<file path="src/rtl/mem_port_arbiter_if.sv">
// Bus bundle between the fetch port, the data port and the unified
// single-port memory.
//   master : the arbiter (drives grants, responses, stalls, memory command)
//   slave  : requesters and memory (drive requests, payloads, memory response)
interface mem_port_arbiter_if #(
    parameter int DATA_WIDTH = 32
);
    logic                  if_req;
    logic [DATA_WIDTH-1:0] if_addr;
    logic                  if_gnt;
    logic                  if_rvalid;
    logic [DATA_WIDTH-1:0] if_rdata;
    logic                  if_stall;

    logic                  d_req;
    logic                  d_we;
    logic [DATA_WIDTH-1:0] d_addr;
    logic [DATA_WIDTH-1:0] d_wdata;
    logic [3:0]            d_be;
    logic                  d_gnt;
    logic                  d_rvalid;
    logic [DATA_WIDTH-1:0] d_rdata;
    logic                  d_stall;

    logic                  mem_req;
    logic                  mem_we;
    logic [DATA_WIDTH-1:0] mem_addr;
    logic [DATA_WIDTH-1:0] mem_wdata;
    logic [3:0]            mem_be;
    logic                  mem_rvalid;
    logic [DATA_WIDTH-1:0] mem_rdata;

    modport master (
        input  if_req, if_addr,
        input  d_req, d_we, d_addr, d_wdata, d_be,
        input  mem_rvalid, mem_rdata,
        output if_gnt, if_rvalid, if_rdata, if_stall,
        output d_gnt, d_rvalid, d_rdata, d_stall,
        output mem_req, mem_we, mem_addr, mem_wdata, mem_be
    );

    modport slave (
        output if_req, if_addr,
        output d_req, d_we, d_addr, d_wdata, d_be,
        output mem_rvalid, mem_rdata,
        input  if_gnt, if_rvalid, if_rdata, if_stall,
        input  d_gnt, d_rvalid, d_rdata, d_stall,
        input  mem_req, mem_we, mem_addr, mem_wdata, mem_be
    );
endinterface

</file>
<file path="src/rtl/mem_port_arbiter.sv">
// Arbitrates a fetch port and a data port onto one single-port memory,
// one transaction outstanding at a time. The data port has priority unless
// fetch has been denied STARVE_LIMIT times in a row.
//   clk  : clock, rising edge
//   rst  : asynchronous active-low reset
//   bus  : mem_port_arbiter_if.master (request, response, stall, memory)
//
// state | meaning
// IDLE  | accept one grant (combinational), register command and owner
// ISSUE | drive mem_req for one cycle; writes return to IDLE
// WAIT  | wait for mem_rvalid, capture mem_rdata for the owner
// RESP  | owner's rvalid high for one cycle
module mem_port_arbiter #(
    parameter int DATA_WIDTH   = 32,
    parameter int STARVE_LIMIT = 4
) (
    input  logic                 clk,
    input  logic                 rst,
    mem_port_arbiter_if.master   bus
);
    localparam int CW = $clog2(STARVE_LIMIT + 1);

    typedef enum logic [1:0] {
        IDLE  = 2'd0,
        ISSUE = 2'd1,
        WAIT  = 2'd2,
        RESP  = 2'd3
    } state_t;

    state_t                state_q, state_d;
    logic [CW-1:0]         starve_q, starve_d;
    logic                  owner_q, owner_d;      // 1 = data port
    logic [DATA_WIDTH-1:0] addr_q, addr_d;
    logic [DATA_WIDTH-1:0] wdata_q, wdata_d;
    logic                  we_q, we_d;
    logic [3:0]            be_q, be_d;
    logic [DATA_WIDTH-1:0] if_rdata_q, if_rdata_d;
    logic [DATA_WIDTH-1:0] d_rdata_q, d_rdata_d;

    logic if_gnt, d_gnt, starve_full;
    logic in_issue, in_resp, busy;

    assign starve_full = (starve_q == CW'(STARVE_LIMIT));

    always_comb begin
        state_d    = state_q;
        starve_d   = starve_q;
        owner_d    = owner_q;
        addr_d     = addr_q;
        wdata_d    = wdata_q;
        we_d       = we_q;
        be_d       = be_q;
        if_rdata_d = if_rdata_q;
        d_rdata_d  = d_rdata_q;
        if_gnt     = 1'b0;
        d_gnt      = 1'b0;

        case (state_q)
            IDLE: begin
                if (bus.if_req && (!bus.d_req || starve_full)) begin
                    if_gnt = 1'b1;
                end else if (bus.d_req) begin
                    d_gnt = 1'b1;
                end

                if (if_gnt) begin
                    state_d  = ISSUE;
                    owner_d  = 1'b0;
                    addr_d   = bus.if_addr;
                    we_d     = 1'b0;
                    wdata_d  = '0;
                    be_d     = 4'hF;
                    starve_d = '0;
                end else if (d_gnt) begin
                    state_d = ISSUE;
                    owner_d = 1'b1;
                    addr_d  = bus.d_addr;
                    we_d    = bus.d_we;
                    wdata_d = bus.d_wdata;
                    be_d    = bus.d_be;
                    if (bus.if_req && !starve_full) begin
                        starve_d = starve_q + CW'(1);
                    end
                end

                // A fetch that is not asking is not being starved.
                if (!bus.if_req) begin
                    starve_d = '0;
                end
            end
            ISSUE: begin
                state_d = we_q ? IDLE : WAIT;
            end
            WAIT: begin
                if (bus.mem_rvalid) begin
                    state_d = RESP;
                    if (owner_q) begin
                        d_rdata_d = bus.mem_rdata;
                    end else begin
                        if_rdata_d = bus.mem_rdata;
                    end
                end
            end
            RESP: begin
                state_d = IDLE;
            end
            default: begin
                state_d = IDLE;
            end
        endcase
    end

    always_ff @(posedge clk or negedge rst) begin
        if (!rst) begin
            state_q    <= IDLE;
            starve_q   <= '0;
            owner_q    <= 1'b0;
            addr_q     <= '0;
            wdata_q    <= '0;
            we_q       <= 1'b0;
            be_q       <= 4'h0;
            if_rdata_q <= '0;
            d_rdata_q  <= '0;
        end else begin
            state_q    <= state_d;
            starve_q   <= starve_d;
            owner_q    <= owner_d;
            addr_q     <= addr_d;
            wdata_q    <= wdata_d;
            we_q       <= we_d;
            be_q       <= be_d;
            if_rdata_q <= if_rdata_d;
            d_rdata_q  <= d_rdata_d;
        end
    end

    assign in_issue = (state_q == ISSUE);
    assign in_resp  = (state_q == RESP);
    assign busy     = (state_q != IDLE);

    assign bus.if_gnt    = if_gnt;
    assign bus.d_gnt     = d_gnt;

    // Command fields are gated so the memory bus is quiet between issues.
    assign bus.mem_req   = in_issue;
    assign bus.mem_we    = in_issue & we_q;
    assign bus.mem_addr  = in_issue ? addr_q  : '0;
    assign bus.mem_wdata = in_issue ? wdata_q : '0;
    assign bus.mem_be    = in_issue ? be_q    : 4'h0;

    assign bus.if_rvalid = in_resp & ~owner_q;
    assign bus.d_rvalid  = in_resp &  owner_q;
    assign bus.if_rdata  = if_rdata_q;
    assign bus.d_rdata   = d_rdata_q;

    // Stall while waiting for a grant, or while own transaction is in flight
    // up to (not including) the response cycle.
    assign bus.if_stall = (bus.if_req & ~if_gnt) | (busy & ~owner_q & ~in_resp);
    assign bus.d_stall  = (bus.d_req  & ~d_gnt)  | (busy &  owner_q & ~in_resp);
endmodule

</file>
<file path="src/flat_wrapper.sv">
// flat-port wrapper written by rule: the top's interface ports become plain ports
module mem_port_arbiter_flat 
#(
    parameter int DATA_WIDTH   = 32,
    parameter int STARVE_LIMIT = 4
)
  (clk, rst, bus_if_req, bus_if_addr, bus_d_req, bus_d_we, bus_d_addr, bus_d_wdata, bus_d_be, bus_mem_rvalid, bus_mem_rdata, bus_if_gnt, bus_if_rvalid, bus_if_rdata, bus_if_stall, bus_d_gnt, bus_d_rvalid, bus_d_rdata, bus_d_stall, bus_mem_req, bus_mem_we, bus_mem_addr, bus_mem_wdata, bus_mem_be);
  mem_port_arbiter_if #(.DATA_WIDTH(DATA_WIDTH)) bus_i ();
  input  logic clk;
  input  logic rst;
  input wire logic [$bits(bus_i.if_req)-1:0] bus_if_req;
  input wire logic [$bits(bus_i.if_addr)-1:0] bus_if_addr;
  input wire logic [$bits(bus_i.d_req)-1:0] bus_d_req;
  input wire logic [$bits(bus_i.d_we)-1:0] bus_d_we;
  input wire logic [$bits(bus_i.d_addr)-1:0] bus_d_addr;
  input wire logic [$bits(bus_i.d_wdata)-1:0] bus_d_wdata;
  input wire logic [$bits(bus_i.d_be)-1:0] bus_d_be;
  input wire logic [$bits(bus_i.mem_rvalid)-1:0] bus_mem_rvalid;
  input wire logic [$bits(bus_i.mem_rdata)-1:0] bus_mem_rdata;
  output wire logic [$bits(bus_i.if_gnt)-1:0] bus_if_gnt;
  output wire logic [$bits(bus_i.if_rvalid)-1:0] bus_if_rvalid;
  output wire logic [$bits(bus_i.if_rdata)-1:0] bus_if_rdata;
  output wire logic [$bits(bus_i.if_stall)-1:0] bus_if_stall;
  output wire logic [$bits(bus_i.d_gnt)-1:0] bus_d_gnt;
  output wire logic [$bits(bus_i.d_rvalid)-1:0] bus_d_rvalid;
  output wire logic [$bits(bus_i.d_rdata)-1:0] bus_d_rdata;
  output wire logic [$bits(bus_i.d_stall)-1:0] bus_d_stall;
  output wire logic [$bits(bus_i.mem_req)-1:0] bus_mem_req;
  output wire logic [$bits(bus_i.mem_we)-1:0] bus_mem_we;
  output wire logic [$bits(bus_i.mem_addr)-1:0] bus_mem_addr;
  output wire logic [$bits(bus_i.mem_wdata)-1:0] bus_mem_wdata;
  output wire logic [$bits(bus_i.mem_be)-1:0] bus_mem_be;
  assign bus_i.if_req = bus_if_req;
  assign bus_i.if_addr = bus_if_addr;
  assign bus_i.d_req = bus_d_req;
  assign bus_i.d_we = bus_d_we;
  assign bus_i.d_addr = bus_d_addr;
  assign bus_i.d_wdata = bus_d_wdata;
  assign bus_i.d_be = bus_d_be;
  assign bus_i.mem_rvalid = bus_mem_rvalid;
  assign bus_i.mem_rdata = bus_mem_rdata;
  assign bus_if_gnt = bus_i.if_gnt;
  assign bus_if_rvalid = bus_i.if_rvalid;
  assign bus_if_rdata = bus_i.if_rdata;
  assign bus_if_stall = bus_i.if_stall;
  assign bus_d_gnt = bus_i.d_gnt;
  assign bus_d_rvalid = bus_i.d_rvalid;
  assign bus_d_rdata = bus_i.d_rdata;
  assign bus_d_stall = bus_i.d_stall;
  assign bus_mem_req = bus_i.mem_req;
  assign bus_mem_we = bus_i.mem_we;
  assign bus_mem_addr = bus_i.mem_addr;
  assign bus_mem_wdata = bus_i.mem_wdata;
  assign bus_mem_be = bus_i.mem_be;
  mem_port_arbiter #(.DATA_WIDTH(DATA_WIDTH), .STARVE_LIMIT(STARVE_LIMIT)) u_core (.clk(clk), .rst(rst), .bus(bus_i));
endmodule
</file>
<file path="config.mk">
export PLATFORM = ihp-sg13g2
export DESIGN_NAME = mem_port_arbiter_flat
export DESIGN_NICKNAME = d
export VERILOG_FILES = /design/src/rtl/mem_port_arbiter_if.sv /design/src/rtl/mem_port_arbiter.sv /design/src/flat_wrapper.sv
export SDC_FILE = /design/constraint.sdc
export NUM_CORES = 1
export LEC_CHECK = 0
export BUFFER_PORTS_ARGS = -buffer_cell sg13g2_buf_2
export CAP_MARGIN = 15
export CORE_ASPECT_RATIO = 1.25
export CORE_UTILIZATION = 50
export CTS_CLUSTER_SIZE = 6
export DETAILED_ROUTE_END_ITERATION = 10
export PLACE_DENSITY = 0.89
export SYNTH_ARGS = -nofsm -noshare
export SYNTH_HDL_FRONTEND = slang
export SYNTH_SLANG_ARGS = --single-unit
</file>
<file path="constraint.sdc">
create_clock -name clk -period 1.1 [get_ports clk]
set_input_delay 0.11 -clock clk [delete_from_list [all_inputs] [get_ports clk]]
set_output_delay 0.11 -clock clk [all_outputs]
set_load 0.05 [all_outputs]
</file>
==> results.sh, run 1 <==
export IMPL_status="finished, violations left"
export IMPL_violations="fanout limit, setup timing"
export IMPL_seqCellArea_mm2=0.006817
export IMPL_power_density_mw_per_mm2=1567
export IMPL_die_y_um=206.4
export IMPL_leakage_nw=432.4
export IMPL_yosysSeqAreaShare_pct=57.97
export IMPL_tritoncts="built"
export IMPL_track_usage_pct=15.99
export IMPL_period_share_pct=133.6
export IMPL_grt_pass1_vias=7363
export IMPL_worstSetupPathType="reg -> reg"
export IMPL_r2r_start="u_core.starve_q[1]"
export IMPL_num_rows=44
export IMPL_cts_root_buffer="buf_8"
export IMPL_ys_seq_elements=139
export IMPL_rsz0062_at_grt="true"
export IMPL_reg2regPathDepth=9
export IMPL_required_ns=1.26
export IMPL_clock_latency_ns=0.36
export IMPL_end_kind="flip-flop"
export IMPL_crit_chain="nand2b_1 -> buf_1 -> buf_2 -> nor2_2 -> buf_2 -> nor2_2 -> buf_8 -> buf_16 -> a221oi_1"
export IMPL_ctsHtreeMaxLevel=5
export IMPL_route_metal3_wl_um=21960
export IMPL_ir_drop_uv=21150
export IMPL_antenna_left=0
export IMPL_clk_path_buf_depth=3
export IMPL_multiInputGateArea_mm2=0.004463
export IMPL_arrival_ns=1.63
export IMPL_wl_metal4_um=5808
export IMPL_area_delta_synth_final_pct=84.45
export IMPL_dr_first_iter_drc_count=948
export IMPL_die_area_mm2=0.03551
export IMPL_crit_path_start_kind="flip-flop"
export IMPL_grt_max_degree=17
export IMPL_wl_metal2_um=24780
export IMPL_setup_violations=160
export IMPL_preCtsSetupSlack_ns=-0.02392
export IMPL_rr_endpoint="u_core.addr_q[10]"
export IMPL_hp_class="in -> async"
export IMPL_crit_buf_inv=5
export IMPL_drc=0
export IMPL_clk_pin_slew_ns=0.03
export IMPL_coreArea_mm2=0.02275
export IMPL_finish_net_count=1276
export IMPL_stdcell_count=1147
export IMPL_drv_cap=0
export IMPL_fp_dieW_um=172.1
export IMPL_postSynthAreaPerCell_um2=20.46
export IMPL_initial_core_util_pct=51.63
export IMPL_globalplace_congestion=0.6120
export IMPL_n_tap_cell=0
export IMPL_slowest_delay_ns=0.25
export IMPL_drv_fanout=1
export IMPL_post_drt_wl_per_cell_um=46.14
export IMPL_fin_skew_ns=0.01126
export IMPL_drt_vias_per_instance=6.939
export IMPL_grt_remaining_overflow=0
export IMPL_netlist_instances=574
export IMPL_yosysWarnings=1
export IMPL_worst_slew_pin_slew_ns=0.2873
export IMPL_vias=7959
export IMPL_slew_headroom_pct=88.54
export IMPL_cts_buffers=49
export IMPL_crit_path_top_delay_cell="a221oi_1"
export IMPL_wl_um=52930
export IMPL_mappedNetlistNets=712
export IMPL_antenna_cells=0
export IMPL_postLayoutSetupSlackWorst_ns=-0.3698
export IMPL_grt_antenna_before_repair=0
export IMPL_final_max_slew_viol_count=0
export IMPL_synth_cell_types=23
export IMPL_synth_area_mm2=0.01175
export IMPL_clock_sinks=139
export IMPL_fill_cells=320
export IMPL_first_pass_iters=5
export IMPL_ios=278
export IMPL_drive_above_1_share_pct=46.56
export IMPL_placed_cells=915
export IMPL_fin_crit_ns=1.470
export IMPL_cp_top_family="buffers and inverters"
export IMPL_report_final_hold_viol_count=0
export IMPL_grt_pass1_wl_um=62240
export IMPL_io_buffers=277
export IMPL_r2r_setup_slack_ns=-0.37
export IMPL_clock_fmax_mhz=680.4
export IMPL_path_max_fanout=8
export IMPL_dp_hpwl_um=23310
## where the power goes
group	internal, W	switching [W]	total [W]
clock network	0.00434	0.00210	0.00645
logic	0.00758	0.00829	0.0159
registers	0.0103	0.00137	0.0116
total	0.0222	0.0118	0.0339
## logic make-up (layout without fill, tap and decap cells)
logic type | after synthesis | in the layout | synth area share [%]
AO/OA/AOI/OAI | 82 | 82 | 8.881
buffers and inverters | 54 | 627 | 6.673
flip-flops | 139 | 139 | 57.97
multiplexers | 64 | 64 | 9.886
AND/OR/NAND/NOR | 235 | 235 | 16.59
## sequential cells by signal, summed over array words and instances, names as in the netlist
| name | cells |
|---|---|
| u_core.addr_q | 32 |
| u_core.bus.d_rdata | 32 |
| u_core.bus.if_rdata | 32 |
| u_core.wdata_q | 32 |
| u_core.be_q | 4 |
| u_core.starve_q | 3 |
| u_core.state_q | 2 |
| u_core.owner_q | 1 |
| u_core.we_q | 1 |
## cell type report
class	instances	share of cell area [%]
Timing Repair Buffer	560	40.54
Sequential cell	139	31.46
Multi-Input combinational cell	381	20.60
Clock buffer	49	6.942
Clock inverter	11	0.2764
Inverter	7	0.1759
## synth_stat cells (all sizes together)
cell	count	share of area, %
dfrbpq	139	58
nor2	110	6.9
and2	70	5.4
mux2	64	9.9
buf	47	6.3
nor2b	35	2.7
a21o	34	3.7
a221oi	32	4.0
nand2	9	0.56
a21oi	8	0.62
inv	7	0.32
o21ai	7	0.54
nand2b	5	0.39
and3	2	0.22
nand4	2	0.19
a22oi	1	0.092
nor3	1	0.14
or2	1	0.077
## routing by layer
layer   track usage [%]  share of wire, %  up-vias
Metal5                0              0.70        -
Metal4            1.805                11       35
Metal3            24.62                41      776
Metal2            39.07                47     3951
Metal1                -                 -     3197
## worst reg2reg max path, stage delays in order, from the launching register on
cell      delay, ns
dfrbpq_2       0.20
nand2b_1       0.12
buf_1          0.09
buf_2          0.08
nor2_2         0.10
buf_2          0.12
nor2_2         0.09
buf_8          0.12
buf_16         0.09
a221oi_1       0.25
## stage by stage
stage / utilization [%] / setup TNS (ns) / cell area [um^2] / total power [W] / hold WS [ns]
2_1_floorplan: - / 0 / 11750 / 0.01789 / 0.2070
3_5_place_dp: 64.34 / -0.1238 / 14640 / 0.02085 / 0.2850
6_report: 95.22 / -25.48 / 21670 / 0.03395 / 0.03124
3_3_place_gp: 64.34 / 0 / 14640 / 0.02060 / 0.2756
4_1_cts: 88.44 / -11.66 / 20120 / 0.02975 / 0.004819
5_1_grt: 95.22 / -34.71 / 21670 / 0.03457 / 0.009337
## worst max path at each step
stage | startpoint | to | cells past startpoint
after global routing | u_core.starve_q[1] | u_core.addr_q[10] | 9
after detailed placement | u_core.state_q[0] | bus_mem_addr[17] | 5
after CTS | u_core.state_q[0] | bus_mem_be[2] | 5
final | u_core.starve_q[1] | u_core.addr_q[10] | 9
after global placement | u_core.state_q[0] | bus_mem_addr[22] | 5
after floorplan | u_core.starve_q[1] | bus_d_stall | 5
## repair_timing
action	CTS	global route
hold endpoints to repair	137	0
endpoints found under the setup margin	76	204
hold buffers	136	0
setup buffers	14	26
resized for setup	229	194
pin swaps	28	16
## cells in the final DEF, fill, tap and decap left out, types with 18 or more instances in the layout
cell	n
dfrbpq_1	135
buf_1	49
nor2_2	36
buf_2	220
nor2b_2	29
and2_2	32
a21o_1	34
inv_1	18
buf_16	44
and2_1	38
dlygate4sd3_1	136
buf_8	154
nor2_1	74
mux2_1	64
a221oi_1	32
Power figures use the tool's default switching activity.
==> run 2: changes to the inputs <==
--- a/config.mk
+++ b/config.mk
@@ -15,3 +15,4 @@
 export SYNTH_ARGS = -nofsm -noshare
 export SYNTH_HDL_FRONTEND = slang
 export SYNTH_SLANG_ARGS = --single-unit
+export TNS_END_PERCENT = 50
==> results.sh, run 2 (synthesized netlist as in run 1, its figures left out) <==
export IMPL_status="finished, violations left"
export IMPL_violations="fanout limit, setup timing"
export IMPL_dr_first_iter_drc_count=894
export IMPL_postLayoutSetupSlackWorst_ns=-0.2752
export IMPL_coreArea_mm2=0.02275
export IMPL_final_cell_mix="buf_2 (225), buf_8 (140), dlygate4sd3_1 (136)"
export IMPL_final_common_cell="buf_2"
export IMPL_grt_pass1_wl_um=61240
export IMPL_drc=0
export IMPL_num_rows=44
export IMPL_die_y_um=206.4
export IMPL_n_tap_cell=0
export IMPL_period_share_pct=125.0
export IMPL_fp_dieW_um=172.1
export IMPL_stdcell_area_mm2=0.02050
export IMPL_cp_top_family="compound AO/OA/AOI/OAI gates"
export IMPL_ios=278
export IMPL_cts_buffers=49
export IMPL_grt_remaining_overflow=0
export IMPL_crit_buf_inv=2
export IMPL_ir_drop_uv=11800
export IMPL_grt_antenna_before_repair=0
export IMPL_drt_vias_per_instance=6.676
export IMPL_grt_max_degree=17
export IMPL_clk_pin_slew_ns=0.03
export IMPL_globalplace_congestion=0.6120
export IMPL_path_max_fanout=4
export IMPL_ctsHtreeMaxLevel=5
export IMPL_fin_skew_ns=0.01037
export IMPL_slowest_delay_ns=0.19
export IMPL_worst_slew_pin_slew_ns=0.2619
export IMPL_stdcell_count=1132
export IMPL_drv_cap=0
export IMPL_cts_root_buffer="buf_8"
export IMPL_power_density_mw_per_mm2=1552
export IMPL_antenna_left=0
export IMPL_hp_class="in -> async"
export IMPL_rsz0062_at_grt="true"
export IMPL_tritoncts="built"
export IMPL_post_drt_wl_per_cell_um=42.24
export IMPL_grt_pass1_vias=7380
export IMPL_die_area_mm2=0.03551
export IMPL_drv_fanout=1
export IMPL_worstSetupPathType="reg -> out"
export IMPL_drive_above_1_share_pct=40.28
export IMPL_report_final_hold_viol_count=0
export IMPL_placed_area_mm2=0.01464
export IMPL_vias=7557
export IMPL_final_max_slew_viol_count=0
export IMPL_initial_core_util_pct=51.63
export IMPL_first_pass_iters=7
export IMPL_tns_ns=-16.82
export IMPL_area_delta_synth_final_pct=74.51
export IMPL_clock_latency_ns=0.37
export IMPL_slew_headroom_pct=89.55
export IMPL_crit_top_cell="buf_8"
export IMPL_crit_path_start_kind="flip-flop"
export IMPL_end_kind="primary output"
export IMPL_clk_path_buf_depth=3
export IMPL_track_usage_pct=15.76
export IMPL_clock_fmax_mhz=727.2
export IMPL_antenna_cells=0
export IMPL_setup_violations=136
export IMPL_required_ns=0.99
export IMPL_dp_hpwl_um=23310
export IMPL_fin_crit_ns=1.375
export IMPL_arrival_ns=1.27
export IMPL_leakage_nw=456.3
export IMPL_final_util_pct=90.10
export IMPL_finish_net_count=1261
export IMPL_clock_sinks=139
export IMPL_crit_chain="nand2b_2 -> o21ai_1 -> buf_8 -> nand2_2 -> a22oi_1 -> buf_8"
export IMPL_fill_cells=474
export IMPL_io_buffers=277
export IMPL_placed_cells=915
export IMPL_wl_um=47820
export IMPL_crit_path_top_delay_cell="dfrbpq_2"
[run 2: cell type report]
cell class | count | area, um^2 | area share, %
repair buffers | 545 | 7835 | 38.22
clock buffers | 49 | 1504 | 7.338
clock inverters | 11 | 59.88 | 0.2921
flip-flops and latches | 139 | 6819 | 33.26
multi-input cells | 381 | 4244 | 20.70
inverters | 7 | 38.10 | 0.1859
[run 2: what timing repair did]
action | 4_1_cts | 5_1_grt
endpoints found under the setup margin | 76 | 193
setup buffers | 7 | 14
endpoints found under the hold margin | 137 | 0
gates resized for setup | 197 | 89
pin swaps | 20 | 9
hold buffers | 136 | 0
[run 2: final timing paths]
| path | from | endpoint | slack, ns | cells past startpoint |
|---|---|---|---|---|
| setup / recovery | u_core.starve_q[1] | bus_d_stall | -0.28 | 6 |
| hold / removal | rst | u_core.addr_q[2] | 0.02 | 1 |
| setup reg to reg | u_core.starve_q[1] | u_core.addr_q[4] | -0.14 | 7 |
| hold reg to reg | u_core.bus.d_rdata[26] | u_core.bus.d_rdata[26] | 0.32 | 1 |
| max in group asynchronous | rst | u_core.addr_q[4] | 0.59 | 3 |
| min in group clk | bus_if_req | u_core.state_q[0] | 0.15 | 4 |
[run 2: power breakdown]
part | switching (W) | internal (W)
clock | 0.00204 | 0.00434
combinational | 0.00773 | 0.00632
sequential | 0.00113 | 0.0103
total | 0.0109 | 0.0209
[run 2: per-layer routing]
layer   wire, um  global-route usage (%)  vias to the layer above
Metal1         -                       -                     3163
Metal2     21730                   38.86                     3638
Metal3     20210                   24.03                      737
Metal4      5777                   1.717                       19
Metal5        95                       0                        -
[run 2: stage by stage]
step                      setup slack [ns]  hold slack, ns  power [W]
after floorplan                    0.03871          0.2070    0.01789
after global placement             0.02328          0.2756    0.02060
after detailed placement          -0.02392          0.2850    0.02085
after CTS                          -0.2225        0.004819    0.02935
after global routing               -0.3188         0.01112    0.03257
final                              -0.2752         0.02190    0.03182
==> run 3: changes to the inputs <==
==> constraint.sdc (replaced) <==
create_clock -name clk -period 1.1 [get_ports clk]
set_input_delay 0.22 -clock clk [delete_from_list [all_inputs] [get_ports clk]]
set_output_delay 0.22 -clock clk [all_outputs]
set_load 0.05 [all_outputs]
==> results.sh, run 3 (synthesized netlist as in run 1, its figures left out) <==
export IMPL_status="finished, violations left"
export IMPL_violations="fanout limit, setup timing"
export IMPL_clk_pin_slew_ns=0.03
export IMPL_fin_skew_ns=0.009158
export IMPL_die_y_um=206.4
export IMPL_required_ns=0.88
export IMPL_globalplace_congestion=0.6257
export IMPL_worst_slew_pin_slew_ns=0.2498
export IMPL_grt_pass1_vias=6534
export IMPL_final_max_slew_viol_count=0
export IMPL_cts_root_buffer="buf_8"
export IMPL_final_cell_mix="buf_2 (233), buf_8 (150), dfrbpq_1 (138)"
export IMPL_crit_buf_inv=1
export IMPL_drive_above_1_share_pct=47.81
export IMPL_leakage_nw=508.0
export IMPL_wl_metal4_um=3380
export IMPL_wl_um=40140
export IMPL_fp_dieW_um=172.1
export IMPL_io_buffers=277
export IMPL_clock_latency_ns=0.37
export IMPL_power_density_mw_per_mm2=1682
export IMPL_hp_class="in -> reg"
export IMPL_cp_top_family="compound AO/OA/AOI/OAI gates"
export IMPL_dp_hpwl_um=23220
export IMPL_initial_core_util_pct=51.63
export IMPL_stdcell_area_mm2=0.01894
export IMPL_grt_remaining_overflow=0
export IMPL_dr_first_iter_drc_count=651
export IMPL_rr_endpoint="u_core.addr_q[0]"
export IMPL_grt_max_degree=17
export IMPL_slowest_delay_ns=0.21
export IMPL_ir_drop_uv=15220
export IMPL_n_tap_cell=0
export IMPL_finish_net_count=1135
export IMPL_ios=278
export IMPL_tns_ns=-21.54
export IMPL_drc=0
export IMPL_coreArea_mm2=0.02275
export IMPL_cts_hold_buffers_added=0
export IMPL_cts_buffers=49
export IMPL_crit_path_top_delay_cell="o21ai_1"
export IMPL_antenna_cells=0
export IMPL_drv_cap=0
export IMPL_grt_antenna_before_repair=0
export IMPL_period_share_pct=131.5
export IMPL_r2r_start="u_core.starve_q[1]"
export IMPL_route_metal3_wl_um=17330
export IMPL_postLayoutSetupSlackWorst_ns=-0.3467
export IMPL_tritoncts="built"
export IMPL_path_max_fanout=4
export IMPL_clk_path_buf_depth=3
export IMPL_die_area_mm2=0.03551
export IMPL_reg2regPathDepth=6
export IMPL_report_final_hold_viol_count=0
export IMPL_setup_violations=147
export IMPL_final_util_pct=83.23
export IMPL_final_common_cell="buf_2"
export IMPL_end_kind="primary output"
export IMPL_rsz0062_at_grt="true"
export IMPL_clock_fmax_mhz=691.2
export IMPL_r2r_setup_slack_ns=-0.12
export IMPL_num_rows=44
export IMPL_whs_endpoint="u_core.wdata_q[9]"
export IMPL_placed_area_mm2=0.01498
export IMPL_drv_fanout=1
export IMPL_ctsHtreeMaxLevel=5
export IMPL_grt_pass1_wl_um=51750
export IMPL_crit_chain="nand2b_2 -> o21ai_1 -> nand2_2 -> a22oi_1 -> buf_8"
export IMPL_first_pass_iters=5
export IMPL_fin_crit_ns=1.447
export IMPL_drt_vias_per_instance=6.544
export IMPL_vias=6583
export IMPL_post_drt_wl_per_cell_um=39.90
export IMPL_hp_start="bus_d_wdata[9]"
export IMPL_crit_path_start_kind="flip-flop"
export IMPL_worstSetupPathType="reg -> out"
export IMPL_arrival_ns=1.23
export IMPL_antenna_left=0
export IMPL_hold_depth=2
export IMPL_area_delta_synth_final_pct=61.21
export IMPL_track_usage_pct=13.23
export IMPL_clock_sinks=139
export IMPL_wl_metal2_um=19330
export IMPL_slew_headroom_pct=90.04
[run 3: changes by cell type in the layout (fill, tap and decap cells not counted), moves of 8 or more]
cell | before | now
dlygate4sd3_1 | 136 | 0
nor2_1 | 105 | 90
nor2_2 | 5 | 20
buf_4 | 15 | 2
buf_16 | 26 | 38
buf_8 | 140 | 150
buf_2 | 225 | 233
[run 3: per-stage QoR]
| step | power (W) | std cells | hold WS (ns) | worst slack, ns |
|---|---|---|---|---|
| 2_1_floorplan | 0.01791 | 574 | 0.2804 | -0.07645 |
| 3_3_place_gp | 0.02112 | 924 | 0.2913 | -0.08246 |
| 3_5_place_dp | 0.02139 | 924 | 0.2980 | -0.1529 |
| 4_1_cts | 0.02968 | 993 | 0.01118 | -0.2830 |
| 5_1_grt | 0.03271 | 1006 | 0.02014 | -0.4368 |
| 6_report | 0.03186 | 1006 | 0.04470 | -0.3467 |
[run 3: power by group]
part | internal [W] | switching [W]
Sequential | 0.0103 | 0.00104
Combinational | 0.00678 | 0.00747
Clock | 0.00434 | 0.00197
[run 3: cell type report]
cell class | instances | area [um^2]
fill | 648 | 3816
inverter | 7 | 38.10
clock buffer | 49 | 1504
clock inverter | 11 | 59.88
multi-input combinational | 381 | 4297
sequential | 139 | 6811
timing repair buffer | 419 | 6227
[run 3: how the worst max path moves through the flow]
stage                       startpoint           endpoint  slack, ns  cells after the start
floorplan                   bus_if_req        bus_d_stall      -0.08                      6
global placement            bus_if_req  u_core.addr_q[10]      -0.08                      6
detailed placement          bus_if_req   u_core.addr_q[7]      -0.15                      6
CTS                 u_core.starve_q[1]        bus_d_stall      -0.28                      5
global route        u_core.starve_q[1]        bus_d_stall      -0.44                      5
finish              u_core.starve_q[1]        bus_d_stall      -0.35                      5
[run 3: layer usage]
metal | share of wire [%] | track usage [%]
Metal5 | 0.24 | 0
Metal4 | 8.4 | 1.504
Metal3 | 43 | 20.93
Metal2 | 48 | 31.60
[run 3: timing repair]
item	CTS	global route
pin swaps	19	21
setup buffers	9	22
gates resized for setup	190	115
setup endpoints to repair	116	175
